`src/rtl/svc_soc_io_bank.sv`:
```
`default_nettype none
// ============================================================================
// Module   : svc_soc_io_bank
// Purpose  : SoC I/O register bank. LED and GPIO registers, a synchronised
//            GPIO input, TX/RX byte FIFOs toward external UART blocks,
//            a 64-bit cycle counter with a coherent high-word shadow and an
//            RX interrupt.
// Revision : 1.0 - initial parametrised release
// ============================================================================
module svc_soc_io_bank #(
  parameter int LED_WIDTH  = 4,
  parameter int GPIO_WIDTH = 8,
  parameter int TX_DEPTH   = 16,
  parameter int RX_DEPTH   = 16
) (
  input  logic                  clk,
  input  logic                  rst_n,
  input  logic                  io_wen,
  input  logic [31:0]           io_waddr,
  input  logic [31:0]           io_wdata,
  input  logic [3:0]            io_wstrb,
  input  logic                  io_ren,
  input  logic [31:0]           io_raddr,
  output logic [31:0]           io_rdata,
  output logic [LED_WIDTH-1:0]  led,
  output logic [GPIO_WIDTH-1:0] gpio_out,
  input  logic [GPIO_WIDTH-1:0] gpio_in,
  output logic                  utx_valid,
  output logic [7:0]            utx_data,
  input  logic                  utx_ready,
  input  logic                  urx_valid,
  input  logic [7:0]            urx_data,
  output logic                  urx_ready,
  output logic                  irq
);

  localparam int TX_AW = $clog2(TX_DEPTH);
  localparam int RX_AW = $clog2(RX_DEPTH);

  // Word indices (byte address bits [7:2])
  localparam logic [5:0] C_ADDR_LED      = 6'd0;
  localparam logic [5:0] C_ADDR_GPIO_OUT = 6'd1;
  localparam logic [5:0] C_ADDR_GPIO_IN  = 6'd2;
  localparam logic [5:0] C_ADDR_TX_DATA  = 6'd3;
  localparam logic [5:0] C_ADDR_STATUS   = 6'd4;
  localparam logic [5:0] C_ADDR_RX_DATA  = 6'd5;
  localparam logic [5:0] C_ADDR_CYC_LO   = 6'd6;
  localparam logic [5:0] C_ADDR_CYC_HI   = 6'd7;
  localparam logic [5:0] C_ADDR_CTRL     = 6'd8;

  // Merge byte lanes of new data into a 32-bit view of a register.
  function automatic logic [31:0] f_merge(input logic [31:0] cur,
                                          input logic [31:0] data,
                                          input logic [3:0]  strb);
    logic [31:0] res;
    res = cur;
    for (int b = 0; b < 4; b++) begin
      if (strb[b]) res[8*b +: 8] = data[8*b +: 8];
    end
    return res;
  endfunction

  // ---------------------------------------------------------------- state
  logic [LED_WIDTH-1:0]  r_led;
  logic [GPIO_WIDTH-1:0] r_gpio_out;
  logic [GPIO_WIDTH-1:0] r_gpio_s1;
  logic [GPIO_WIDTH-1:0] r_gpio_s2;
  logic                  r_ctrl_irq_en;
  logic                  r_rx_ovf;
  logic                  r_tx_ovf;
  logic [63:0]           r_cycle;
  logic [31:0]           r_cyc_hi_shadow;
  logic [31:0]           r_rdata;
  logic                  r_irq;

  logic [7:0]            r_tx_mem [TX_DEPTH];
  logic [TX_AW:0]        r_tx_wr;
  logic [TX_AW:0]        r_tx_rd;
  logic [7:0]            r_rx_mem [RX_DEPTH];
  logic [RX_AW:0]        r_rx_wr;
  logic [RX_AW:0]        r_rx_rd;

  // ---------------------------------------------------------------- decode
  logic [5:0] w_widx;
  logic [5:0] w_ridx;
  logic       w_wr_led, w_wr_gpio, w_wr_txd, w_wr_status, w_wr_ctrl;
  logic       w_rd_rxd, w_rd_cyc_lo;

  assign w_widx      = io_waddr[7:2];
  assign w_ridx      = io_raddr[7:2];
  assign w_wr_led    = io_wen && (w_widx == C_ADDR_LED);
  assign w_wr_gpio   = io_wen && (w_widx == C_ADDR_GPIO_OUT);
  assign w_wr_txd    = io_wen && (w_widx == C_ADDR_TX_DATA);
  assign w_wr_status = io_wen && (w_widx == C_ADDR_STATUS);
  assign w_wr_ctrl   = io_wen && (w_widx == C_ADDR_CTRL);
  assign w_rd_rxd    = io_ren && (w_ridx == C_ADDR_RX_DATA);
  assign w_rd_cyc_lo = io_ren && (w_ridx == C_ADDR_CYC_LO);

  // ---------------------------------------------------------------- LED / GPIO
  logic [31:0] w_led_ext, w_gpio_ext, w_gpio_in_ext;
  logic [31:0] w_led_next, w_gpio_next;

  // Zero-extended 32-bit views of the narrow registers for merge and readback
  always_comb begin
    w_led_ext                       = '0;
    w_led_ext[LED_WIDTH-1:0]        = r_led;
    w_gpio_ext                      = '0;
    w_gpio_ext[GPIO_WIDTH-1:0]      = r_gpio_out;
    w_gpio_in_ext                   = '0;
    w_gpio_in_ext[GPIO_WIDTH-1:0]   = r_gpio_s2;
  end

  assign w_led_next  = f_merge(w_led_ext, io_wdata, io_wstrb);
  assign w_gpio_next = f_merge(w_gpio_ext, io_wdata, io_wstrb);

  // Byte-strobed LED/GPIO output registers and the control bit
  always_ff @(posedge clk or negedge rst_n) begin
    if (!rst_n) begin
      r_led         <= '0;
      r_gpio_out    <= '0;
      r_ctrl_irq_en <= 1'b0;
    end else begin
      if (w_wr_led)  r_led      <= w_led_next[LED_WIDTH-1:0];
      if (w_wr_gpio) r_gpio_out <= w_gpio_next[GPIO_WIDTH-1:0];
      if (w_wr_ctrl && io_wstrb[0]) r_ctrl_irq_en <= io_wdata[0];
    end
  end

  // Two-flop synchroniser for the asynchronous GPIO inputs
  always_ff @(posedge clk or negedge rst_n) begin
    if (!rst_n) begin
      r_gpio_s1 <= '0;
      r_gpio_s2 <= '0;
    end else begin
      r_gpio_s1 <= gpio_in;
      r_gpio_s2 <= r_gpio_s1;
    end
  end

  // ---------------------------------------------------------------- TX FIFO
  logic w_tx_empty, w_tx_full, w_tx_pop, w_tx_push_req, w_tx_push, w_tx_drop;

  assign w_tx_empty    = (r_tx_wr == r_tx_rd);
  assign w_tx_full     = (r_tx_wr[TX_AW] != r_tx_rd[TX_AW]) &&
                         (r_tx_wr[TX_AW-1:0] == r_tx_rd[TX_AW-1:0]);
  assign w_tx_pop      = !w_tx_empty && utx_ready;
  assign w_tx_push_req = w_wr_txd && io_wstrb[0];
  // A pop in the same cycle frees the slot, so a push while full still lands
  assign w_tx_push     = w_tx_push_req && (!w_tx_full || w_tx_pop);
  assign w_tx_drop     = w_tx_push_req && w_tx_full && !w_tx_pop;

  // TX storage; contents need no reset because the pointers define validity
  always_ff @(posedge clk) begin
    if (w_tx_push) r_tx_mem[r_tx_wr[TX_AW-1:0]] <= io_wdata[7:0];
  end

  // TX read/write pointers with wrap bit
  always_ff @(posedge clk or negedge rst_n) begin
    if (!rst_n) begin
      r_tx_wr <= '0;
      r_tx_rd <= '0;
    end else begin
      if (w_tx_push) r_tx_wr <= r_tx_wr + {{TX_AW{1'b0}}, 1'b1};
      if (w_tx_pop)  r_tx_rd <= r_tx_rd + {{TX_AW{1'b0}}, 1'b1};
    end
  end

  assign utx_valid = !w_tx_empty;
  assign utx_data  = r_tx_mem[r_tx_rd[TX_AW-1:0]];

  // ---------------------------------------------------------------- RX FIFO
  logic       w_rx_empty, w_rx_full, w_rx_pop, w_rx_push, w_rx_drop;
  logic [7:0] w_rx_head;

  assign w_rx_empty = (r_rx_wr == r_rx_rd);
  assign w_rx_full  = (r_rx_wr[RX_AW] != r_rx_rd[RX_AW]) &&
                      (r_rx_wr[RX_AW-1:0] == r_rx_rd[RX_AW-1:0]);
  assign w_rx_pop   = w_rd_rxd && !w_rx_empty;
  assign w_rx_push  = urx_valid && (!w_rx_full || w_rx_pop);
  assign w_rx_drop  = urx_valid && w_rx_full && !w_rx_pop;
  assign w_rx_head  = r_rx_mem[r_rx_rd[RX_AW-1:0]];

  // RX storage
  always_ff @(posedge clk) begin
    if (w_rx_push) r_rx_mem[r_rx_wr[RX_AW-1:0]] <= urx_data;
  end

  // RX read/write pointers with wrap bit
  always_ff @(posedge clk or negedge rst_n) begin
    if (!rst_n) begin
      r_rx_wr <= '0;
      r_rx_rd <= '0;
    end else begin
      if (w_rx_push) r_rx_wr <= r_rx_wr + {{RX_AW{1'b0}}, 1'b1};
      if (w_rx_pop)  r_rx_rd <= r_rx_rd + {{RX_AW{1'b0}}, 1'b1};
    end
  end

  // The UART receiver cannot be back-pressured
  assign urx_ready = 1'b1;

  // ---------------------------------------------------------------- sticky flags
  // Overflow flags: a new drop wins over a same-cycle write-one-to-clear
  always_ff @(posedge clk or negedge rst_n) begin
    if (!rst_n) begin
      r_rx_ovf <= 1'b0;
      r_tx_ovf <= 1'b0;
    end else begin
      if (w_rx_drop)
        r_rx_ovf <= 1'b1;
      else if (w_wr_status && io_wstrb[0] && io_wdata[3])
        r_rx_ovf <= 1'b0;
      if (w_tx_drop)
        r_tx_ovf <= 1'b1;
      else if (w_wr_status && io_wstrb[0] && io_wdata[4])
        r_tx_ovf <= 1'b0;
    end
  end

  // ---------------------------------------------------------------- cycle counter
  // Free-running counter; a CYCLE_LO read snapshots the high word
  always_ff @(posedge clk or negedge rst_n) begin
    if (!rst_n) begin
      r_cycle         <= '0;
      r_cyc_hi_shadow <= '0;
    end else begin
      r_cycle <= r_cycle + 64'd1;
      if (w_rd_cyc_lo) r_cyc_hi_shadow <= r_cycle[63:32];
    end
  end

  // ---------------------------------------------------------------- read path
  logic [31:0] w_rdata;

  // Read mux built from pre-write state so same-cycle writes are not visible
  always_comb begin
    w_rdata = '0;
    case (w_ridx)
      C_ADDR_LED:      w_rdata = w_led_ext;
      C_ADDR_GPIO_OUT: w_rdata = w_gpio_ext;
      C_ADDR_GPIO_IN:  w_rdata = w_gpio_in_ext;
      C_ADDR_TX_DATA:  w_rdata = '0;
      C_ADDR_STATUS:   w_rdata = {27'd0, r_tx_ovf, r_rx_ovf, !w_rx_empty,
                                  w_tx_empty, w_tx_full};
      C_ADDR_RX_DATA:  w_rdata = w_rx_empty ? 32'd0 : {1'b1, 23'd0, w_rx_head};
      C_ADDR_CYC_LO:   w_rdata = r_cycle[31:0];
      C_ADDR_CYC_HI:   w_rdata = r_cyc_hi_shadow;
      C_ADDR_CTRL:     w_rdata = {31'd0, r_ctrl_irq_en};
      default:         w_rdata = '0;
    endcase
  end

  // Registered read data, held while no read is issued
  always_ff @(posedge clk or negedge rst_n) begin
    if (!rst_n) r_rdata <= '0;
    else if (io_ren) r_rdata <= w_rdata;
  end

  assign io_rdata = r_rdata;

  // ---------------------------------------------------------------- interrupt
  // RX interrupt, registered one cycle behind its condition
  always_ff @(posedge clk or negedge rst_n) begin
    if (!rst_n) r_irq <= 1'b0;
    else        r_irq <= r_ctrl_irq_en && !w_rx_empty;
  end

  assign irq      = r_irq;
  assign led      = r_led;
  assign gpio_out = r_gpio_out;

  // Address bits outside the decode window and truncated merge results
  logic w_unused;
  assign w_unused = &{1'b0, io_waddr[31:8], io_waddr[1:0], io_raddr[31:8],
                      io_raddr[1:0], w_led_next, w_gpio_next};

endmodule
`default_nettype wire

```
`config.mk`:
```
export PLATFORM = asap7
export DESIGN_NAME = svc_soc_io_bank
export DESIGN_NICKNAME = d
export VERILOG_FILES = /design/src/rtl/svc_soc_io_bank.sv
export SDC_FILE = /design/constraint.sdc
export NUM_CORES = 1
export LEC_CHECK = 0
export BUFFER_PORTS_ARGS = -buffer_cell BUFx2_ASAP7_75t_R
export CAP_MARGIN = 20
export CORE_UTILIZATION = 50
export CORNER = WC
export DETAILED_ROUTE_END_ITERATION = 8
export PLACE_DENSITY = 0.7
export SYNTH_ARGS = -nofsm -noshare
export SYNTH_HDL_FRONTEND = slang
export SYNTH_SLANG_ARGS = --single-unit
```
`constraint.sdc`:
```
# times in ps, capacitances in fF
create_clock -name clk -period 803 [get_ports clk]
set_input_delay 120.45 -clock clk [delete_from_list [all_inputs] [get_ports clk]]
set_output_delay 120.45 -clock clk [all_outputs]
set_load 1 [all_outputs]
```
==> impl_metrics.csv, run 1 <==
group,metric,value,unit
run_status,outcome,"finished, violations left",
run_status,violations,"negative hold slack",
logic_synthesis,ys_top_cells_by_area,"DFFHQNx1 25%, DFFASRHQNx1 22%, NAND2x1 7.4%",
logic_synthesis,synth_top_area_cell,"DFFHQNx1",
logic_synthesis,synth.cell_area,305,µm²
logic_synthesis,post-synth-top-count-cell,"NAND2x1",
logic_synthesis,ys_ff_latch,436,
finish,n_fill_cell,2970,
route,vias_per_cell,7.66,
setup_path,r2r_setup_slack,102,ps
sta,setup_violations,0,
floorplanning,core-area,605,µm²
pwr,power.density_cell_area,5000,mW/mm²
clock_tree,cts_inserted_buffers,25,
floorplanning,start_util,0.503,
logic_synthesis,synth_flop_cell,"DFFHQNx1",
grt,gr-usage-all-layers,0.101,
route,m3_length,3070,µm
placement,io_buffers,96,
clock_tree,clkTransAtPathRegs,25,ps
route,drt-m2-wl,2330,µm
sta,finalCriticalPeriod,771,ps
sta,period_share,0.960,
grt,grt_max_degree,105,
placement,post-dp-hpwl,4090,µm
sta,hold_slack,-0.680,ps
route,wl_m4,539,µm
setup_path,cp.required,683,ps
route,post-route-drc-count,0,
grt,grt_pass1_wl,9360,µm
floorplanning,ios,177,
logic_synthesis,synth_cell_types,35,
clock_tree,cts.path.max_buffers,3,
finish,drive_gt1_frac,0.285,
setup_path,cp-start-kind,"flip-flop",
grt,overflow,0,
route,first_iter_violations,336,
floorplanning,num_rows,91,
setup_path,worst_ep_arrival_time,650,ps
sta,maxSlewHeadroom,0.229,
pwr,leakagePower,3540,nW
sta,fmax,1.30,GHz
finish,fin_nets,2495,
logic_synthesis,synthTopCellsByCount,"257 x NAND2x1, 256 x DFFHQNx1, 184 x INVx1",
clock_tree,cts_sinks,436,
logic_synthesis,synth_cells,2204,
hold_path,hold_path.class,"input port to async pin",
floorplanning,fp.dieH,26.7,µm
pwr,power,0.00163,W
sta,fin_setup_tns,0,ps
pwr,ir_drop,2.28,mV
setup_path,endpoint_kind,"output port",
finish,synthToLayoutAreaGrowth,6.91,%
placement,place.gp.congestion,0.552,
floorplanning,die_area,712,µm²
route,vias,19710,
setup_path,critPathKind,"flip-flop to output port",
route,ant_nets,0,
clock_tree,cts_setup_buffers,0,
clock_tree,htreeDepth,1,
finish,diodes,0,
clock_tree,clock_latency,142,ps
grt,grt_pass1_vias,17745,
sta,slew_violations,0,
sta,hold_viol,1,
logic_synthesis,synth_top_area_frac,0.245,
route,dr.pass1.iters,4,
clock_tree,cts-root-buf,"BUFx8",
route,wirelength,6030,µm
setup_path,cp_max_fo,87,
finish,final-seq-area,143,µm²
logic_synthesis,async_flop_share,0.413,
logic_synthesis,synth_warnings,1,
finish,multi_input_area,140,µm²
route,wl_per_cell,2.34,µm
logic_synthesis,synth-seq-area-share,0.469,
floorplanning,die_width,26.7,µm
sta,max_slew.worst_pin.slew,247,ps
sta,clock_skew,16.8,ps
clock_tree,cts_tree,"done",
job,drv_cap,0,
sta,rsz0062_at_grt,"no",
logic_synthesis,syn_avg_cell_area,0.138,µm²
[cell usage in the layout (no fill, tap or decap), types with 22 or more instances in the layout]
cell type    instances
XOR2x2              42
AND3x1              52
OAI21x1             38
AOI21x1             67
OA21x2             177
OR3x1               88
DFFASRHQNx1        180
DFFHQNx1           256
AND2x2              47
INVx1              182
TIEHIx1            181
OR2x2               60
AO21x1             175
XNOR2x2             26
OA211x2            121
BUFx2              137
NAND2x1            257
OR4x1               41
NOR2x1             141
BUFx16f             22
[sequential cells by signal (all words and copies together), names as in the netlist, 8 cells and up]
signal / count
r_cycle: 64
gpio_out: 8
r_cyc_hi_shadow: 32
r_rx_mem: 128
r_gpio_s1: 8
r_tx_mem: 128
io_rdata: 32
r_gpio_s2: 8
[path summary, 6_finish.rpt]
| path | from | endpoint | depth (start not counted) |
|---|---|---|---|
| max in group asynchronous | rst_n | r_cycle[40] | 2 |
| min in group clk | gpio_in[7] | r_gpio_s1[7] | 2 |
| hold reg to reg | r_gpio_s1[0] | r_gpio_s2[0] | 1 |
| setup / recovery | r_tx_rd[0] | utx_data[5] | 8 |
| setup reg to reg | r_cycle[0] | r_cycle[38] | 6 |
| hold / removal | rst_n | io_rdata[26] | 1 |
[cells by family (layout without fill, tap and decap cells)]
family,Yosys count,in the layout,synth area share
and+or+nand+nor,726,726,0.214
AOI/OAI and AO/OA,607,607,0.210
DFF,436,436,0.469
buffers and inverters,366,373,0.0708
xor gates and xnor gates,68,68,0.0358
other,1,181,0.000144
[metrics by stage]
step / setup WS, ps / instances / utilization / area, µm²
floorplan: 185 / 2384 / - / 312
global placement: 121 / 2514 / 0.519 / 314
detailed placement: 118 / 2514 / 0.519 / 314
CTS: 13.2 / 2567 / 0.537 / 325
global route: 12.8 / 2573 / 0.538 / 326
finish: 32.1 / 2573 / 0.538 / 326
[critical path, stage by stage, from the launching register on]
cell,delay [ps]
DFFASRHQNx1,139
BUFx10,90
AND2x2,55
AO21x1,33
OA21x2,38
OAI21x1,15
AND3x1,59
AO21x1,35
BUFx2,31
[what timing repair did]
action                                 CTS  global route
setup endpoints to repair                0             7
endpoints found under the hold margin    8             6
resized for setup                        0             3
hold buffers                             8             6
[layer usage]
layer  GRT usage  vias to the layer above  part of all wire
M4        0.0194                       94             0.089
M7             0                        -                 0
M1             -                     7515                 -
M3         0.216                      973              0.51
M2         0.241                    11128              0.39
M6             0                        0                 0
M5        0.0138                        0             0.016
[power by group]
group          leakage [nW]  switching, W  internal (W)
sequential             1250     0.0000822      0.000632
combinational          2070      0.000249      0.000285
clock                   218      0.000172      0.000204
[layout make-up]
class	count	share of cell area
clock inverters	5	0.00139
repair buffers	144	0.0336
clock buffers	40	0.0305
well taps	182	0.0163
tie cells	181	0.0243
flip-flops and latches	436	0.439
inverters	184	0.0248
multi-input cells	1401	0.430
Power figures use the tool's default switching activity.
==> run 2: changes to the inputs <==
ABC_AREA = 1   (was default)
==> impl_metrics.csv, run 2 <==
group,metric,value,unit
clock_tree,clock_latency,150,ps
grt,grt_pass1_vias,22452,
route,first_iter_violations,466,
finish,diodes,0,
finish,drive_gt1_frac,0.157,
placement,place.gp.congestion,0.603,
pwr,ir_drop,3.48,mV
route,vias_per_cell,7.38,
setup_path,cp_max_fo,24,
route,dr.pass1.iters,6,
setup_path,cp_cell_sequence,"BUFx6f, NOR2x1, BUFx2, AO221x1, OA21x2, OAI21x1, NAND2x1, BUFx2",
clock_tree,clkTransAtPathRegs,26,ps
placement,post-dp-hpwl,5490,µm
floorplanning,num_rows,101,
finish,fin_nets,3153,
setup_path,critPathKind,"flip-flop to output port",
logic_synthesis,synthTopCellsByCount,"468 x INVx1, 347 x NAND2x1, 321 x OAI21x1",
logic_synthesis,ys_top_cells_by_area,"DFFHQNx1 20%, DFFASRHQNx1 18%, NAND3x1 10%",
route,post-route-drc-count,0,
route,wl_per_cell,2.39,µm
logic_synthesis,synth.cell_area,378,µm²
setup_path,worst_ep_arrival_time,649,ps
logic_synthesis,synth_top_area_cell,"DFFHQNx1",
finish,final-seq-area,143,µm²
setup_path,slowest_delay,125,ps
floorplanning,start_util,0.506,
finish,mostFrequentLayoutCell,"INVx1",
sta,finalCriticalPeriod,770,ps
clock_tree,cts-root-buf,"BUFx8",
clock_tree,htreeDepth,1,
sta,setup_violations,0,
sta,fmax,1.30,GHz
setup_path,crit_family,"buffers and inverters",
sta,clock_skew,20.3,ps
finish,design_area,403,µm²
logic_synthesis,synth-seq-area-share,0.378,
setup_path,critPathSlowestCell,"DFFASRHQNx1",
logic_synthesis,syn_avg_cell_area,0.133,µm²
grt,overflow,0,
sta,rsz0062_at_grt,"no",
setup_path,endpoint_kind,"output port",
floorplanning,die_area,870,µm²
grt,gr-usage-all-layers,0.108,
route,wirelength,7890,µm
finish,n_fill_cell,3829,
clock_tree,postCtsResizedCells,0,
logic_synthesis,ys_ff_latch,436,
clock_tree,cts.path.max_buffers,3,
floorplanning,fp.dieH,29.5,µm
sta,fin_setup_tns,0,ps
placement,place_area,389,µm²
logic_synthesis,synth_cell_types,38,
sta,maxSlewHeadroom,0.125,
job,drv_cap,0,
floorplanning,die_width,29.5,µm
run_status,outcome,"completed",
clock_tree,cts_inserted_buffers,27,
route,ant_nets,0,
logic_synthesis,synth_top_area_frac,0.197,
logic_synthesis,synth_cells,2848,
logic_synthesis,synth_flop_cell,"DFFHQNx1",
clock_tree,ctsHoldBuffers,14,
floorplanning,core-area,748,µm²
setup_path,cp-start-kind,"flip-flop",
pwr,leakagePower,4010,nW
sta,slew_violations,0,
sta,period_share,0.959,
clock_tree,cts_setup_buffers,0,
pwr,power.density_cell_area,4170,mW/mm²
placement,io_buffers,96,
logic_synthesis,synth_warnings,1,
sta,hold_viol,0,
sta,max_slew.worst_pin.slew,280,ps
setup_path,path_buf_inv,3,
route,vias,24396,
logic_synthesis,async_flop_share,0.413,
grt,grt_max_degree,81,
logic_synthesis,post-synth-top-count-cell,"INVx1",
setup_path,crit_path_frequent_cell,"BUFx2",
floorplanning,ios,177,
finish,final_cell_mix,"462 x INVx1, 347 x NAND2x1, 321 x OAI21x1",
finish,synthToLayoutAreaGrowth,6.46,%
finish,multi_input_area,198,µm²
hold_path,hold_path.class,"input port to flip-flop",
clock_tree,cts_sinks,436,
clock_tree,cts_tree,"done",
grt,grt_pass1_wl,12100,µm
setup_path,cp.required,683,ps
[run 2: power breakdown]
part,switching [W],internal (W),leakage (nW)
logic,0.000384,0.000231,2700
clock network,0.000190,0.000237,257
registers,0.0000488,0.000584,1050
total,0.000622,0.00105,4010
[run 2: final timing paths]
kind | startpoint | cells past startpoint | end | slack (ps)
setup reg to reg | r_rx_wr[1] | 8 | r_rx_mem[10][6] | 179
min in group asynchronous | rst_n | 2 | io_rdata[15] | 11
max in group asynchronous | rst_n | 3 | r_rx_wr[1] | 559
hold / removal | urx_valid | 3 | r_rx_ovf | 11
setup / recovery | r_tx_rd[1] | 8 | utx_data[7] | 33
hold reg to reg | r_gpio_s1[5] | 1 | r_gpio_s2[5] | 61
[run 2: logic make-up (layout without fill, tap and decap cells)]
group	after synthesis	in the layout	share of synthesized area
xor gates and xnor gates	80	80	0.0340
other	1	181	0.000116
DFF	436	436	0.378
and+or+nand+nor	966	966	0.283
AOI/OAI and AO/OA	701	701	0.206
buffers and inverters	664	687	0.0992
[run 2: layout make-up]
type | instances | share of cell area
clock buffers | 40 | 0.0275
flip-flops and latches | 436 | 0.355
well taps | 253 | 0.0183
inverters | 470 | 0.0514
repair buffers | 168 | 0.0332
clock inverters | 9 | 0.00384
multi-input cells | 1747 | 0.491
tie cells | 181 | 0.0197
[run 2: worst min-delay path, cell delays in order]
cell and delay [ps]:
BUFx2 33, AOI21x1 17, INVx1 10
[run 2: metrics by stage]
step	utilization	hold WS (ps)	std cells	total power [W]	setup slack, ps
global placement	0.520	68.8	3238	0.00125	169
CTS	0.538	0.0865	3301	0.00168	27.9
global route	0.538	3.12	3304	0.00173	1.10
detailed placement	0.520	67.8	3238	0.00126	168
finish	0.538	10.8	3304	0.00168	33.1
floorplan	-	67.2	3028	0.00118	288
[run 2: per-layer routing]
metal	up-vias	track usage	wire length, µm
M4	138	0.0180	724
M6	0	0	2
M1	9223	-	-
M2	13836	0.260	2970
M5	2	0.0210	214
M7	-	0	0
M3	1197	0.228	3980
==> run 3: changes to the inputs <==
RECOVER_POWER = 100   (was default)
==> impl_metrics.csv, run 3 (same netlist as run 2, synthesis figures left out) <==
group,metric,value,unit
grt,grt_max_degree,81,
pwr,clock_power_share,0.255,
floorplanning,num_rows,101,
sta,maxSlewHeadroom,-0.735,
clock_tree,cts_tree,"done",
job,drv_cap,0,
grt,grt_pass1_vias,22452,
pwr,leakagePower,3980,nW
finish,mostFrequentLayoutCell,"INVx1",
setup_path,cp.required,683,ps
route,vias,24362,
pwr,pwr-share-seq,0.378,
setup_path,worst_ep_arrival_time,650,ps
finish,drive_gt1_frac,0.153,
sta,hold_viol,0,
sta,max_slew.worst_pin.slew,555,ps
clock_tree,cts_setup_buffers,0,
floorplanning,core-area,748,µm²
finish,fin_nets,3153,
placement,place.gp.congestion,0.603,
pwr,power_frac_comb,0.367,
hold_path,hold_path.class,"input port to flip-flop",
clock_tree,htreeDepth,1,
setup_path,cp-start-kind,"flip-flop",
sta,clock_skew,20.3,ps
grt,gr-usage-all-layers,0.108,
floorplanning,fp.dieH,29.5,µm
grt,overflow,0,
finish,synthToLayoutAreaGrowth,6.15,%
floorplanning,die_width,29.5,µm
placement,post-dp-hpwl,5490,µm
placement,io_buffers,96,
pwr,power.density_cell_area,4170,mW/mm²
route,dr.pass1.iters,4,
finish,final_cell_mix,"466 x INVx1, 351 x NAND2x1, 321 x OAI21x1",
run_status,outcome,"finished, violations left",
pwr,internal_power,0.00105,W
sta,rsz0062_at_grt,"no",
sta,fin_setup_tns,0,ps
pwr,ir_drop,3.48,mV
route,wirelength,7880,µm
setup_path,endpoint_kind,"output port",
finish,n_fill_cell,3841,
finish,diodes,0,
sta,slew_violations,271,
clock_tree,cts-root-buf,"BUFx8",
clock_tree,cts_sinks,436,
route,post-route-drc-count,0,
route,first_iter_violations,398,
sta,finalCriticalPeriod,770,ps
sta,period_share,0.959,
route,wl_per_cell,2.39,µm
sta,setup_violations,0,
clock_tree,clock_latency,150,ps
setup_path,cp_max_fo,24,
floorplanning,die_area,870,µm²
clock_tree,clkTransAtPathRegs,25,ps
clock_tree,cts_inserted_buffers,27,
clock_tree,cts.path.max_buffers,3,
floorplanning,start_util,0.506,
floorplanning,ios,177,
pwr,swShare,0.370,
finish,postLayoutCoreUtil,0.537,
route,vias_per_cell,7.37,
grt,grt_pass1_wl,12100,µm
pwr,switchingPower,0.000620,W
run_status,violations,"max-slew violations",
setup_path,critPathKind,"flip-flop to output port",
route,ant_nets,0,
sta,fmax,1.30,GHz
[run 3: changes by cell type in the layout (fill, tap and decap cells not counted), moves of 2 or more]
cell | previous run | this run
BUFx2 | 144 | 156
NOR2x1 | 199 | 205
NOR2x2 | 7 | 1
BUFx3 | 11 | 6
BUFx6f | 9 | 5
INVx1 | 462 | 466
INVx2 | 9 | 5
NAND2x1 | 347 | 351
NAND2x2 | 21 | 17
BUFx5 | 7 | 5
[run 3: per-layer routing]
layer / wire length (µm) / global-route usage / vias to the layer above / share of wire
M7: 0 / 0 / - / 0
M1: - / - / 9222 / -
M3: 3970 / 0.228 / 1203 / 0.50
M2: 2970 / 0.260 / 13810 / 0.38
M4: 717 / 0.0180 / 127 / 0.091
M6: 0 / 0 / 0 / 0
M5: 216 / 0.0210 / 0 / 0.027
[run 3: worst max-delay path: stages (launching register included)]
cell and delay (ps):
DFFASRHQNx1 125, BUFx6f 58, NOR2x1 24, BUFx2 102, AO221x1 75, OA21x2 37
OAI21x1 17, NAND2x1 21, BUFx2 34
[run 3: final cells by class]
cell class / count / area, µm² / area share
clock inverters: 9 / 1.55 / 0.00385
repair buffers: 168 / 12.8 / 0.0320
clock buffers: 40 / 11.1 / 0.0276
tie cells: 181 / 7.92 / 0.0197
flip-flops and latches: 436 / 143 / 0.356
inverters: 470 / 20.6 / 0.0514
multi-input cells: 1747 / 197 / 0.491
well taps: 253 / 7.38 / 0.0184
[run 3: power groups by stage]
| stage | Sequential, W | Combinational [W] | Clock [W] |
|---|---|---|---|
| global route | 0.000639 | 0.000647 | 0.000445 |
| detailed placement | 0.000648 | 0.000615 | 0 |
| CTS | 0.000634 | 0.000617 | 0.000430 |
| global placement | 0.000646 | 0.000606 | 0 |
| floorplan | 0.000633 | 0.000550 | 0 |
| finish | 0.000633 | 0.000615 | 0.000426 |
[run 3: what timing repair did]
action / 4_1_cts / 5_1_grt
hold buffers: 14 / 3
endpoints found under the hold margin: 72 / 3
endpoints found under the setup margin: 0 / 0
gates resized for setup: 0 / 0
[run 3: per-stage QoR]
stage               setup slack, ps  cells  hold slack [ps]  instance area [µm²]  total power, W
detailed placement              168   3238             67.8                  389         0.00126
CTS                            27.9   3301           0.0865                  402         0.00168
global placement                169   3238             68.8                  389         0.00125
floorplan                       288   3028             67.2                  386         0.00118
global route                   1.10   3304             3.12                  401         0.00173
finish                         32.6   3304             11.4                  401         0.00168
[run 3: path summary, 6_finish.rpt]
kind / startpoint / end / slack (ps) / depth (start not counted)
setup / recovery: r_tx_rd[1] / utx_data[7] / 33 / 8
max in group asynchronous: rst_n / r_rx_wr[4] / 312 / 3
hold / removal: urx_valid / r_rx_ovf / 11 / 3
hold reg to reg: r_gpio_s1[5] / r_gpio_s2[5] / 61 / 1
setup reg to reg: r_tx_wr[1] / r_tx_mem[10][4] / 67 / 8
min in group asynchronous: rst_n / io_rdata[15] / 118 / 2
